==> config.mk <==
export PLATFORM = ihp-sg13g2
export DESIGN_NAME = barcode_reader
export DESIGN_NICKNAME = d
export VERILOG_FILES = /design/src/rtl/barcode_reader.sv
export SDC_FILE = /design/constraint.sdc
export NUM_CORES = 1
export LEC_CHECK = 0
export BUFFER_PORTS_ARGS = -buffer_cell sg13g2_buf_2
export CORE_ASPECT_RATIO = 1.25
export CORE_MARGIN = 20
export CORE_UTILIZATION = 65
export CTS_BUF_LIST = sg13g2_buf_4
export DETAILED_ROUTE_END_ITERATION = 8
export HOLD_SLACK_MARGIN = 0.02
export PLACE_DENSITY = 0.87
export SLEW_MARGIN = 10
export SYNTH_ARGS = -nofsm -noshare
export SYNTH_HDL_FRONTEND = slang
export SYNTH_SLANG_ARGS = --single-unit
==> constraint.sdc <==
create_clock -name clk -period 3.4 [get_ports clk]
set_input_delay 0.34 -clock clk [delete_from_list [all_inputs] [get_ports clk]]
set_output_delay 0.34 -clock clk [all_outputs]
set_load 0.005 [all_outputs]
==> src/rtl/barcode_reader.sv <==
// Barcode serial decoder: learns bit timing from the start-bit low time, then
// samples 8 self-clocked data bits (MSB first) and posts a valid station ID.
module barcode_reader (
  input  logic       clk,
  input  logic       rst_n,
  input  logic       BC,
  input  logic       clr_ID_vld,
  output logic [7:0] ID,
  output logic       ID_vld
);

  typedef enum logic [1:0] {IDLE, START, WAIT_FALL, SAMPLE} state_t;

  state_t      state_q, state_d;
  logic        bc_meta_q, bc_sync_q, bc_prev_q;
  logic [21:0] cnt_q, cnt_d;
  logic [21:0] half_per_q, half_per_d;
  logic [2:0]  bit_cnt_q, bit_cnt_d;
  logic [7:0]  shift_q, shift_d;
  logic [7:0]  id_q, id_d;
  logic        id_vld_q, id_vld_d;

  logic        fall;
  logic        set_vld;
  logic [7:0]  shifted;
  logic [21:0] cnt_inc;

  always_comb begin
    fall       = bc_prev_q & ~bc_sync_q;
    cnt_inc    = (&cnt_q) ? cnt_q : cnt_q + 22'd1;
    shifted    = {shift_q[6:0], bc_sync_q};
    state_d    = state_q;
    cnt_d      = cnt_q;
    half_per_d = half_per_q;
    bit_cnt_d  = bit_cnt_q;
    shift_d    = shift_q;
    id_d       = id_q;
    set_vld    = 1'b0;

    case (state_q)
      IDLE: begin
        if (fall) begin
          cnt_d     = '0;
          bit_cnt_d = '0;
          state_d   = START;
        end
      end
      START: begin
        if (bc_sync_q) begin
          half_per_d = cnt_q;
          state_d    = WAIT_FALL;
        end else begin
          cnt_d = cnt_inc;
        end
      end
      WAIT_FALL: begin
        if (fall) begin
          cnt_d   = '0;
          state_d = SAMPLE;
        end
      end
      SAMPLE: begin
        if (cnt_q == half_per_q) begin
          shift_d   = shifted;
          bit_cnt_d = bit_cnt_q + 3'd1;
          if (bit_cnt_q == 3'd7) begin
            state_d = IDLE;
            // Only IDs with the two top bits clear are real stations.
            if (shifted[7:6] == 2'b00) begin
              id_d    = shifted;
              set_vld = 1'b1;
            end
          end else begin
            state_d = WAIT_FALL;
          end
        end else begin
          cnt_d = cnt_inc;
        end
      end
      default: state_d = IDLE;
    endcase

    id_vld_d = set_vld | (id_vld_q & ~clr_ID_vld);
  end

  always_ff @(posedge clk or negedge rst_n) begin
    if (!rst_n) begin
      state_q    <= IDLE;
      bc_meta_q  <= 1'b1;
      bc_sync_q  <= 1'b1;
      bc_prev_q  <= 1'b1;
      cnt_q      <= '0;
      half_per_q <= '0;
      bit_cnt_q  <= '0;
      shift_q    <= '0;
      id_q       <= '0;
      id_vld_q   <= 1'b0;
    end else begin
      state_q    <= state_d;
      bc_meta_q  <= BC;
      bc_sync_q  <= bc_meta_q;
      bc_prev_q  <= bc_sync_q;
      cnt_q      <= cnt_d;
      half_per_q <= half_per_d;
      bit_cnt_q  <= bit_cnt_d;
      shift_q    <= shift_d;
      id_q       <= id_d;
      id_vld_q   <= id_vld_d;
    end
  end

  assign ID     = id_q;
  assign ID_vld = id_vld_q;

endmodule

## After elaboration in Yosys (flattened, before gate mapping)

Index checks and enable logic that the tools add are counted.

- Register bits: 68
- Word-level logic and storage cells: 58
- Output and inout bits: 9
- Bits of input ports: 4

- Add/subtract/negate cells: 2
- Equality and inequality tests: 12
- Mux-type cells: 18
- Bitwise gates (word level): 5
- Reductions and logical operators: 11

Operator list:

| cell | number |
|---|---|
| 22-bit 2-to-1 mux | 4 |
| 22-bit one-hot mux with 3 select lines | 1 |
| 22-bit by 1-bit adder with 22-bit output, second input constant | 1 |
| 22-bit equality test | 1 |
| 22-bit AND reduction | 1 |
| 2-bit != test, second input constant | 6 |
| 2-bit 2-to-1 mux | 5 |
| 2-bit one-hot mux with 4 select lines | 1 |
| 4-bit AND reduction | 2 |
| 3-bit 2-to-1 mux | 2 |
| 3-bit one-hot mux with 2 select lines | 1 |
| 3-bit AND reduction | 2 |
| 2-bit equality test, second input constant | 2 |
| 2-bit logical NOT | 2 |
| 1-bit 2-to-1 mux | 4 |
| 2-bit AND reduction | 2 |
| 3-bit by 1-bit adder with 3-bit output, second input constant | 1 |
| 3-bit equality test, second input constant | 1 |
| 1-bit AND | 2 |
| 2-bit by 1-bit equality test with 1-bit output, second input constant | 1 |
| 2-bit by 1-bit != test with 1-bit output, second input constant | 1 |
| 1-bit inverter | 2 |
| 2-bit nonzero test | 1 |
| 2-bit OR reduction | 1 |
| 1-bit bitwise OR | 1 |

## Longest topological paths before layout

Gate-level depths: netlist of the first run.

- Word-level depth: 6
- Mapped depth: 9
- Mapped depth without buffers: 6

## Least setup slack after synthesis of the first run

Ideal clock, no wire load.

- Path kind: reg2reg
- Start point: register cnt_q[4]
- End point: register cnt_q[11]
- Period minus slack after synthesis: 1,398 ps
- Setup slack: 2,002 ps
- Cell stages (with the launch flop): 10
- Required time: 3,273 ps
- Arrival time: 1,271 ps
- Path buffers: 3
- Setup time: 127 ps
- Cells stage by stage: dfrbpq_1 -> buf_16 -> xor2_1 -> nor4_2 -> nand4_1 -> o21ai_1 -> buf_8 -> buf_16 -> mux2_1 -> o21ai_1

- Longest elaborated chain between the ends: 4
- Elaborated cells on any way between the ends: 9

RTL lines:

| item | line | source |
|---|---|---|
| from (decl) | 16 | `logic [21:0] cnt_q, cnt_d;` |
| from (signal assigned) | 103 | `cnt_q <= cnt_d;` |
| 22-bit by 1-bit adder with 22-bit output or 22-bit AND reduction (tied branches) | 30 | `cnt_inc = (&cnt_q) ? cnt_q : cnt_q + 22'd1;` |
| 22-bit 2-to-1 mux | 30 |  |
| 22-bit 2-to-1 mux (on tied branches) | 49, 63 |  |
| 22-bit one-hot mux with 3 select lines | 40 | `case (state_q)` |

Several ways; a longest one is shown, not always the timed one. The select of a mux whose other input is x is not followed.
A chain may end at the register's enable or synchronous reset.

## Worst setup path after layout of the first run

- Start point: register cnt_q[0]
- End point: register cnt_q[7]

Same word-level chain as after synthesis.

==> results of run 1 <==
worst max-delay path by stage:
stage                      endpoint  slack [ns]     start  cells after the start
final                      cnt_q[7]        1.55  cnt_q[0]                      9
after global routing       cnt_q[7]        1.47  cnt_q[0]                      9
after CTS                  cnt_q[7]        1.61  cnt_q[0]                      9
after detailed placement   cnt_q[3]        1.62  cnt_q[0]                      9
after global placement     cnt_q[7]        1.67  cnt_q[6]                      8
after floorplan           cnt_q[11]        2.00  cnt_q[4]                      9
state kept, by name (all words and copies together) (netlist names):
signal      count
state_q         2
ID              8
bit_cnt_q       3
bc_meta_q       1
bc_sync_q       1
ID_vld          1
cnt_q          22
bc_prev_q       1
half_per_q     22
shift_q         7
worst register-to-register path, stage delays in order (launching register included):
cell	delay, ns
dfrbpq_1	0.23
buf_1	0.18
nand3_1	0.11
nor4_1	0.34
a21oi_1	0.15
o21ai_1	0.10
buf_1	0.20
buf_1	0.18
mux2_1	0.19
o21ai_1	0.04
cell type report:
type	instances	area, µm²	area share
flip-flops and latches	68	3331	0.5054
inverters	14	76.20	0.01156
clock buffers	17	246.8	0.03743
repair buffers	39	304.8	0.04624
multi-input cells	214	2567	0.3895
clock inverters	12	65.32	0.009909
layer usage:
layer   part of all wire  up-vias  GRT usage
Metal2              0.54     1200     0.2143
Metal5                 0        -          0
Metal4             0.056        0   0.002003
Metal1                 -     1263          -
Metal3              0.40       91     0.1074
synthesized netlist by cell type (all sizes together), types with 8 or more instances:
cell type	instances	area, µm²
dfrbpq	68	3331
mux2	36	653.2
nand3	24	217.7
xor2	22	319.3
nand2	18	130.6
o21ai	17	154.2
a21o	14	177.8
buf	14	244.9
inv	14	76.20
nand4	12	130.6
nor2	10	72.58
nor4	10	141.5
or3	8	101.6
per-stage QoR:
step | util | area, µm² | setup slack [ns] | total power [mW] | hold WS [ns]
after floorplan | - | 6220 | 2.002 | 1.714 | 0.1836
after global placement | 0.6829 | 6280 | 1.672 | 1.745 | 0.1844
after detailed placement | 0.6829 | 6280 | 1.621 | 1.770 | 0.1858
after CTS | 0.7169 | 6592 | 1.605 | 2.151 | 0.1419
after global routing | 0.7169 | 6592 | 1.472 | 2.245 | 0.1138
final | 0.7169 | 6592 | 1.551 | 2.149 | 0.1555
logic make-up after synthesis:
logic type / after synthesis
buffers and inverters: 28
AO/OA/AOI/OAI: 39
XOR/XNOR: 23
AND/OR/NAND/NOR: 116
flip-flops: 68
multiplexers: 36
where the power goes:
group	internal, mW	total, mW	switching (mW)
sequential	1.23	1.29	0.0584
clock	0.192	0.384	0.191
combinational	0.204	0.477	0.273
total	1.63	2.15	0.522
==> results.sh, run 1 <==
export IMPL_critPathTopFamily="buffers and inverters"
export IMPL_synth_seq_cells=68
export IMPL_layout_commonest_cell="dfrbpq_1"
export IMPL_chipHeight_um=149.4
export IMPL_stdcell_count=364
export IMPL_via_per_inst=7.016
export IMPL_cp_data_arrival_time_ns=2.01
export IMPL_worstMarginPinSlew_ns=0.5260
export IMPL_r2r_cells=9
export IMPL_first_global_vias=2504
export IMPL_tap_cells=0
export IMPL_clk_pin_slew_ns=0.04
export IMPL_syn_nets=314
export IMPL_postRouteAntennaNets=0
export IMPL_fmax_ghz=0.5408
export IMPL_synth_mux_area_frac=0.1050
export IMPL_grt_remaining_overflow=0
export IMPL_cts_root_buffer="buf_4"
export IMPL_grt_pass1_wl_um=16070
export IMPL_synth_area_um2=6220
export IMPL_hold_violations=0
export IMPL_power_density_nw_per_um2=326.0
export IMPL_failed_checks="fanout limit"
export IMPL_drtPass1Iterations=4
export IMPL_drv_fanout=1
export IMPL_syn_area_per_cell_um2=20.06
export IMPL_path_max_fanout=7
export IMPL_track_usage=0.07748
export IMPL_dieArea_um2=19040
export IMPL_io_buffer_count=12
export IMPL_start_util=0.6764
export IMPL_rows=28
export IMPL_ys_flop_type="dfrbpq_1"
export IMPL_h_tree_depth=4
export IMPL_path_class="reg2reg"
export IMPL_postCtsSetupRepairBufs=0
export IMPL_syn_inst=310
export IMPL_antenna_cells=0
export IMPL_wl_um=9907
export IMPL_finalSetupViolCount=0
export IMPL_drive_gt1_frac=0.09066
export IMPL_p_leak_nw=202.8
export IMPL_cp_cell_sequence="buf_1 > nand3_1 > nor4_1 > a21oi_1 > o21ai_1 > buf_1 > buf_1 > mux2_1 > o21ai_1"
export IMPL_status="finished with violations"
export IMPL_synth_comb_area_leader="simple AND/OR/NAND/NOR gates"
export IMPL_fillers=385
export IMPL_synth_warnings=1
export IMPL_max_slew_margin=0.7902
export IMPL_synthSimpleGateAreaFrac=0.1885
export IMPL_r2r_slack_ns=1.55
export IMPL_drv_slew=0
export IMPL_drc_errors=0
export IMPL_hold_end="bc_meta_q"
export IMPL_crit_top_cell="buf_1"
export IMPL_cap_violations=0
export IMPL_crit_path_end_kind="register"
export IMPL_worstPathRequired_ns=3.56
export IMPL_ir_drop_uv=2486
export IMPL_cts_resized=0
export IMPL_rsz0062_at_grt="false"
export IMPL_synth_xor_area_frac=0.05368
export IMPL_antenna_found_initial=0
export IMPL_holdCritStartpoint="BC"
export IMPL_clock_path_buffers=2
export IMPL_cts_sinks=68
export IMPL_crit_buf_inv=3
export IMPL_area_growth_synth_to_final_pct=5.980
export IMPL_avgRoutedWirePerCell_um=27.22
export IMPL_gp_congestion=0.4614
export IMPL_vias=2554
export IMPL_finClkSkew_ns=0.006803
export IMPL_finalCritPeriodShare=0.5438
export IMPL_synth_compound_area_frac=0.06562
export IMPL_fin_nets=358
export IMPL_place_hpwl_um=7373
export IMPL_drt_iter0_drc=117
export IMPL_grt_max_degree=17
export IMPL_route_metal3_wl_um=3996
export IMPL_wl_metal2_um=5355
export IMPL_tns_ns=0
export IMPL_hold_class="in2reg"
export IMPL_reg2reg_to="cnt_q[7]"
export IMPL_numCtsBuffers=17
export IMPL_max_stage_delay_ns=0.34
export IMPL_wl_metal4_um=555
export IMPL_synth_distinct_cells=30
export IMPL_r2r_start="cnt_q[0]"
export IMPL_timing_final_crit_period_ns=1.849
export IMPL_holdBufCountCts=0
export IMPL_yosysSeqAreaShare=0.5356
export IMPL_clk_latency_ns=0.29
export IMPL_slowest_stage="nor4_1"
export IMPL_io_pins=13
export IMPL_final_cell_mix="dfrbpq_1, mux2_1, buf_1, inv_1, nand3_1"
export IMPL_dp_cells=335
export IMPL_crit_path_start_kind="register"
export IMPL_cts_tree="done"
export IMPL_whs_path_depth=2
export IMPL_die_w_um=127.5
export IMPL_design_core_area_um2=9195
Power figures use the tool's default switching activity.
==> run 2, diff against run 1 <==
--- a/config.mk
+++ b/config.mk
@@ -8,11 +8,11 @@
 export BUFFER_PORTS_ARGS = -buffer_cell sg13g2_buf_2
 export CORE_ASPECT_RATIO = 1.25
 export CORE_MARGIN = 20
-export CORE_UTILIZATION = 65
+export CORE_UTILIZATION = 56
 export CTS_BUF_LIST = sg13g2_buf_4
 export DETAILED_ROUTE_END_ITERATION = 8
 export HOLD_SLACK_MARGIN = 0.02
-export PLACE_DENSITY = 0.87
+export PLACE_DENSITY = 0.79
 export SLEW_MARGIN = 10
 export SYNTH_ARGS = -nofsm -noshare
 export SYNTH_HDL_FRONTEND = slang
==> constraint.sdc (replaced) <==
create_clock -name clk -period 1.7 [get_ports clk]
set_input_delay 0.17 -clock clk [delete_from_list [all_inputs] [get_ports clk]]
set_output_delay 0.17 -clock clk [all_outputs]
set_load 0.005 [all_outputs]
==> run 2 against run 1 <==
The run still ends with fanout limit unresolved. Die area is 11% higher. Global-route usage fell by 0.68 points. Setup slack got worse by 1.5 ns. Register-to-register slack worse by 1.5 ns. Non-clock buffer count up 15. Critical path type unchanged. Highest routed layer unchanged.
==> results.sh, run 2 (synthesis gave the netlist of run 1 again) <==
export IMPL_status="finished with violations"
export IMPL_failed_checks="fanout limit"
export IMPL_via_per_inst=6.712
export IMPL_tap_cells=0
export IMPL_grt_max_degree=17
export IMPL_start_util=0.5830
export IMPL_layout_commonest_cell="dfrbpq_1"
export IMPL_pre_cts_slack_ns=0.1296
export IMPL_drv_slew=0
export IMPL_io_pins=13
export IMPL_path_max_fanout=8
export IMPL_tns_ns=0
export IMPL_finalSetupViolCount=0
export IMPL_p_leak_nw=284.1
export IMPL_numCtsBuffers=17
export IMPL_hold_violations=0
export IMPL_drive_gt1_frac=0.1108
export IMPL_track_usage=0.07064
export IMPL_antenna_found_initial=0
export IMPL_route_metal3_wl_um=3985
export IMPL_final_cell_mix="dfrbpq_1, mux2_1, buf_1, inv_1, nand3_1"
export IMPL_place_area_um2=6399
export IMPL_chipHeight_um=157.8
export IMPL_crit_path_start_kind="register"
export IMPL_finalCritPeriodShare=0.9406
export IMPL_clk_latency_ns=0.29
export IMPL_cap_violations=0
export IMPL_path_class="reg2reg"
export IMPL_h_tree_depth=4
export IMPL_fin_hold_ws_ns=0.1188
export IMPL_drc_errors=0
export IMPL_timing_final_crit_period_ns=1.599
export IMPL_fin_nets=373
export IMPL_dieArea_um2=21190
export IMPL_drv_fanout=1
export IMPL_avgRoutedWirePerCell_um=26.74
export IMPL_clk_pin_slew_ns=0.05
export IMPL_grt_remaining_overflow=0
export IMPL_gp_congestion=0.4677
export IMPL_postRouteAntennaNets=0
export IMPL_die_w_um=134.3
export IMPL_rsz0062_at_grt="false"
export IMPL_area_growth_synth_to_final_pct=8.518
export IMPL_place_hpwl_um=7443
export IMPL_worstPathRequired_ns=1.87
export IMPL_clock_path_buffers=2
export IMPL_crit_path_end_kind="register"
export IMPL_layout_setup_ws_ns=0.1010
export IMPL_max_slew_margin=0.8490
export IMPL_design_core_area_um2=10670
export IMPL_cp_data_arrival_time_ns=1.77
export IMPL_cts_sinks=68
export IMPL_rows=30
export IMPL_cts_tree="done"
export IMPL_first_global_vias=2554
export IMPL_grt_pass1_wl_um=16260
export IMPL_ir_drop_uv=4454
export IMPL_antenna_cells=0
export IMPL_cts_root_buffer="buf_4"
export IMPL_wl_metal4_um=464
export IMPL_fmax_ghz=0.6254
export IMPL_power_density_nw_per_um2=647.6
export IMPL_worstMarginPinSlew_ns=0.3787
export IMPL_io_buffer_count=12
export IMPL_finClkSkew_ns=0.008217
export IMPL_postLayoutCellArea_um2=6750
export IMPL_hold_class="in2async"
export IMPL_final_core_util=0.6327
export IMPL_drt_iter0_drc=182
export IMPL_wl_um=10130
export IMPL_wl_metal2_um=5683
export IMPL_vias=2544
export IMPL_drtPass1Iterations=4
run 2: cell types whose count changed in the layout (fill, tap and decap cells not counted):
cell,previous run,this run
buf_2,12,19
buf_1,27,32
dlygate4sd3_1,0,2
buf_8,0,1
dfrbpq_1,68,67
dfrbpq_2,0,1
run 2: where the power goes:
group          internal, mW  switching, mW  total (mW)
combinational         0.471          0.553        1.02
clock                 0.385          0.392       0.776
sequential             2.46          0.110        2.57
total                  3.32           1.05        4.37
run 2: per-layer routing:
layer	track usage	part of all wire	vias to the layer above
Metal3	0.09836	0.39	76
Metal2	0.1952	0.56	1167
Metal5	0	0	-
Metal1	-	-	1301
Metal4	0.002278	0.046	0
run 2: layout make-up:
| cell class | count | area (µm²) |
|---|---|---|
| fillers | 503 | 3919 |
| flip-flops and latches | 68 | 3333 |
| multi-input cells | 214 | 2567 |
| repair buffers | 54 | 460.9 |
| clock buffers | 17 | 246.8 |
| inverters | 14 | 76.20 |
| clock inverters | 12 | 65.32 |
run 2: critical path: stages, from the launching register on:
cell	delay, ns
dfrbpq_1	0.27
xor2_1	0.13
nor4_2	0.20
nand4_1	0.20
o21ai_1	0.19
buf_8	0.13
buf_1	0.16
a21o_1	0.12
a21o_1	0.10
run 2: per-stage QoR:
step | power [mW] | std cells
after floorplan | 3.428 | 310
after global placement | 3.569 | 348
after detailed placement | 3.603 | 348
after CTS | 4.377 | 379
after global routing | 4.569 | 379
final | 4.371 | 379
run 2: worst paths after layout:
path	from	end	slack, ns	cells after the start
max	cnt_q[19]	cnt_q[2]	0.10	8
min in group clk	bc_meta_q	bc_sync_q	0.20	0
max in group asynchronous	rst_n	shift_q[1]	1.02	3
max reg2reg	cnt_q[19]	cnt_q[2]	0.10	8
min	rst_n	cnt_q[9]	0.12	1
min reg2reg	bc_meta_q	bc_sync_q	0.20	0
run 2: repair_timing:
action / 4_1_cts / 5_1_grt
hold endpoints to repair: 2 / 0
hold buffers: 2 / 0
resized for setup: 0 / 3
setup endpoints to repair: 0 / 9
setup buffers: 0 / 0
==> run 3, diff against run 2 <==
--- a/config.mk
+++ b/config.mk
@@ -5,14 +5,13 @@
 export SDC_FILE = /design/constraint.sdc
 export NUM_CORES = 1
 export LEC_CHECK = 0
-export BUFFER_PORTS_ARGS = -buffer_cell sg13g2_buf_2
-export CORE_ASPECT_RATIO = 1.25
+export BUFFER_PORTS_ARGS = -buffer_cell sg13g2_buf_4
 export CORE_MARGIN = 20
 export CORE_UTILIZATION = 56
 export CTS_BUF_LIST = sg13g2_buf_4
 export DETAILED_ROUTE_END_ITERATION = 8
 export HOLD_SLACK_MARGIN = 0.02
-export PLACE_DENSITY = 0.79
+export PLACE_DENSITY = 0.91
 export SLEW_MARGIN = 10
 export SYNTH_ARGS = -nofsm -noshare
 export SYNTH_HDL_FRONTEND = slang
==> run 3 against run 2 <==
The run still ends with fanout limit unresolved. Final cell count rose by 0.26%. Clock skew rose by 0.0028 ns. Sequential power barely moved. Non-clock buffer count rose by 1. Critical path depth did not move. Clock power fell by 2%. Fmax rose by 2.7%. Cell area rose by 1.3%. Combinational power rose by 4%. Via count rose by 2.9%. Critical endpoint is now cnt_q[18]. Highest routed layer is now Metal5.
==> results.sh, run 3 (synthesis gave the netlist of run 1 again) <==
export IMPL_cap_violations=0
export IMPL_drive_gt1_frac=0.1079
export IMPL_max_slew_margin=0.9008
export IMPL_startpoint="cnt_q[15]"
export IMPL_drtPass1Iterations=4
export IMPL_cts_tree="done"
export IMPL_io_pins=13
export IMPL_status="finished with violations"
export IMPL_final_cell_mix="dfrbpq_1, mux2_1, buf_1, buf_4, inv_1"
export IMPL_crit_path_end_kind="register"
export IMPL_antenna_found_initial=0
export IMPL_pre_cts_slack_ns=0.09784
export IMPL_rows=27
export IMPL_drt_iter0_drc=211
export IMPL_clk_latency_ns=0.29
export IMPL_cp_cell_sequence="xor2_1 > nor4_2 > nand4_1 > o21ai_1 > buf_2 > buf_1 > a21oi_1 > o21ai_1"
export IMPL_postRouteAntennaNets=0
export IMPL_track_usage=0.06920
export IMPL_layout_setup_ws_ns=0.1433
export IMPL_numCtsBuffers=17
export IMPL_first_global_vias=2573
export IMPL_grt_pass1_wl_um=16540
export IMPL_finalSetupViolCount=0
export IMPL_drv_fanout=1
export IMPL_failed_checks="fanout limit"
export IMPL_cp_data_arrival_time_ns=1.71
export IMPL_fin_hold_ws_ns=0.09294
export IMPL_finalCritPeriodShare=0.9157
export IMPL_path_class="reg2reg"
export IMPL_grt_remaining_overflow=0
export IMPL_io_buffer_count=12
export IMPL_worstPathRequired_ns=1.85
export IMPL_fin_nets=374
export IMPL_fillers=500
export IMPL_max_stage_delay_ns=0.27
export IMPL_dieArea_um2=21140
export IMPL_hold_class="in2async"
export IMPL_worstMarginPinSlew_ns=0.2487
export IMPL_crit_path_start_kind="register"
export IMPL_clock_path_buffers=2
export IMPL_area_growth_synth_to_final_pct=9.947
export IMPL_tap_cells=0
export IMPL_vias=2618
export IMPL_drv_slew=0
export IMPL_hold_violations=0
export IMPL_layout_commonest_cell="dfrbpq_1"
export IMPL_p_leak_nw=285.7
export IMPL_power_density_nw_per_um2=644.1
export IMPL_r2r_slack_ns=0.14
export IMPL_wl_um=10130
export IMPL_chipHeight_um=145.4
export IMPL_gp_congestion=0.4612
export IMPL_cp_depth=8
export IMPL_place_hpwl_um=7584
export IMPL_via_per_inst=6.889
export IMPL_avgRoutedWirePerCell_um=26.67
export IMPL_r2r_cells=8
export IMPL_path_max_fanout=8
export IMPL_cts_root_buffer="buf_4"
export IMPL_start_util=0.5797
export IMPL_antenna_cells=0
export IMPL_slowest_stage="dfrbpq_1"
export IMPL_crit_buf_inv=2
export IMPL_die_w_um=145.4
export IMPL_r2r_start="cnt_q[15]"
export IMPL_timing_final_crit_period_ns=1.557
export IMPL_ir_drop_uv=6703
export IMPL_crit_top_cell="o21ai_1"
export IMPL_finClkSkew_ns=0.01107
export IMPL_h_tree_depth=4
export IMPL_fmax_ghz=0.6424
export IMPL_grt_max_degree=17
export IMPL_clk_pin_slew_ns=0.04
export IMPL_cts_sinks=68
export IMPL_critPathTopFamily="simple AND/OR/NAND/NOR gates"
export IMPL_drc_errors=0
export IMPL_design_core_area_um2=10730
[run 3: path summary, 6_finish.rpt]
check,to
max,cnt_q[18]
min reg2reg,bc_sync_q
max reg2reg,cnt_q[18]
max in group asynchronous,cnt_q[10]
min,shift_q[2]
min in group clk,bc_sync_q
[run 3: power by group]
part / switching (mW) / internal, mW
Sequential: 0.119 / 2.46
Combinational: 0.572 / 0.490
Clock: 0.378 / 0.384
[run 3: cell type report]
type | instances | area (µm²) | share of cell area
timing repair buffer | 55 | 529.8 | 0.07747
sequential | 68 | 3331 | 0.4871
multi-input combinational | 214 | 2589 | 0.3786
inverter | 14 | 76.20 | 0.01114
clock inverter | 12 | 65.32 | 0.009552
clock buffer | 17 | 246.8 | 0.03608
[run 3: worst register-to-register path, stage delays in order, from the launching register on]
cell,delay [ns]
dfrbpq_1,0.27
xor2_1,0.12
nor4_2,0.18
nand4_1,0.20
o21ai_1,0.22
buf_2,0.18
buf_1,0.11
a21oi_1,0.04
o21ai_1,0.10
[run 3: timing repair]
item	CTS	global route
hold buffers	1	1
endpoints found under the hold margin	1	1
setup buffers	0	1
endpoints found under the setup margin	0	5
gates resized for setup	0	3
[run 3: through the flow]
stage	util	instances	total power [mW]	cell area (µm²)	TNS, ns
2_1_floorplan	-	310	3.428	6220	0
3_3_place_gp	0.6024	348	3.576	6463	0
3_5_place_dp	0.6024	348	3.631	6463	0
4_1_cts	0.6330	378	4.392	6791	0
5_1_grt	0.6374	380	4.598	6838	-0.004418
6_report	0.6374	380	4.405	6838	0
[run 3: routing by layer]
| metal | wire length [µm] | GRT usage | up-vias |
|---|---|---|---|
| Metal4 | 820 | 0.002825 | 2 |
| Metal2 | 5289 | 0.1980 | 1172 |
| Metal3 | 3997 | 0.09030 | 153 |
| Metal5 | 25 | 0 | - |
| Metal1 | - | - | 1291 |
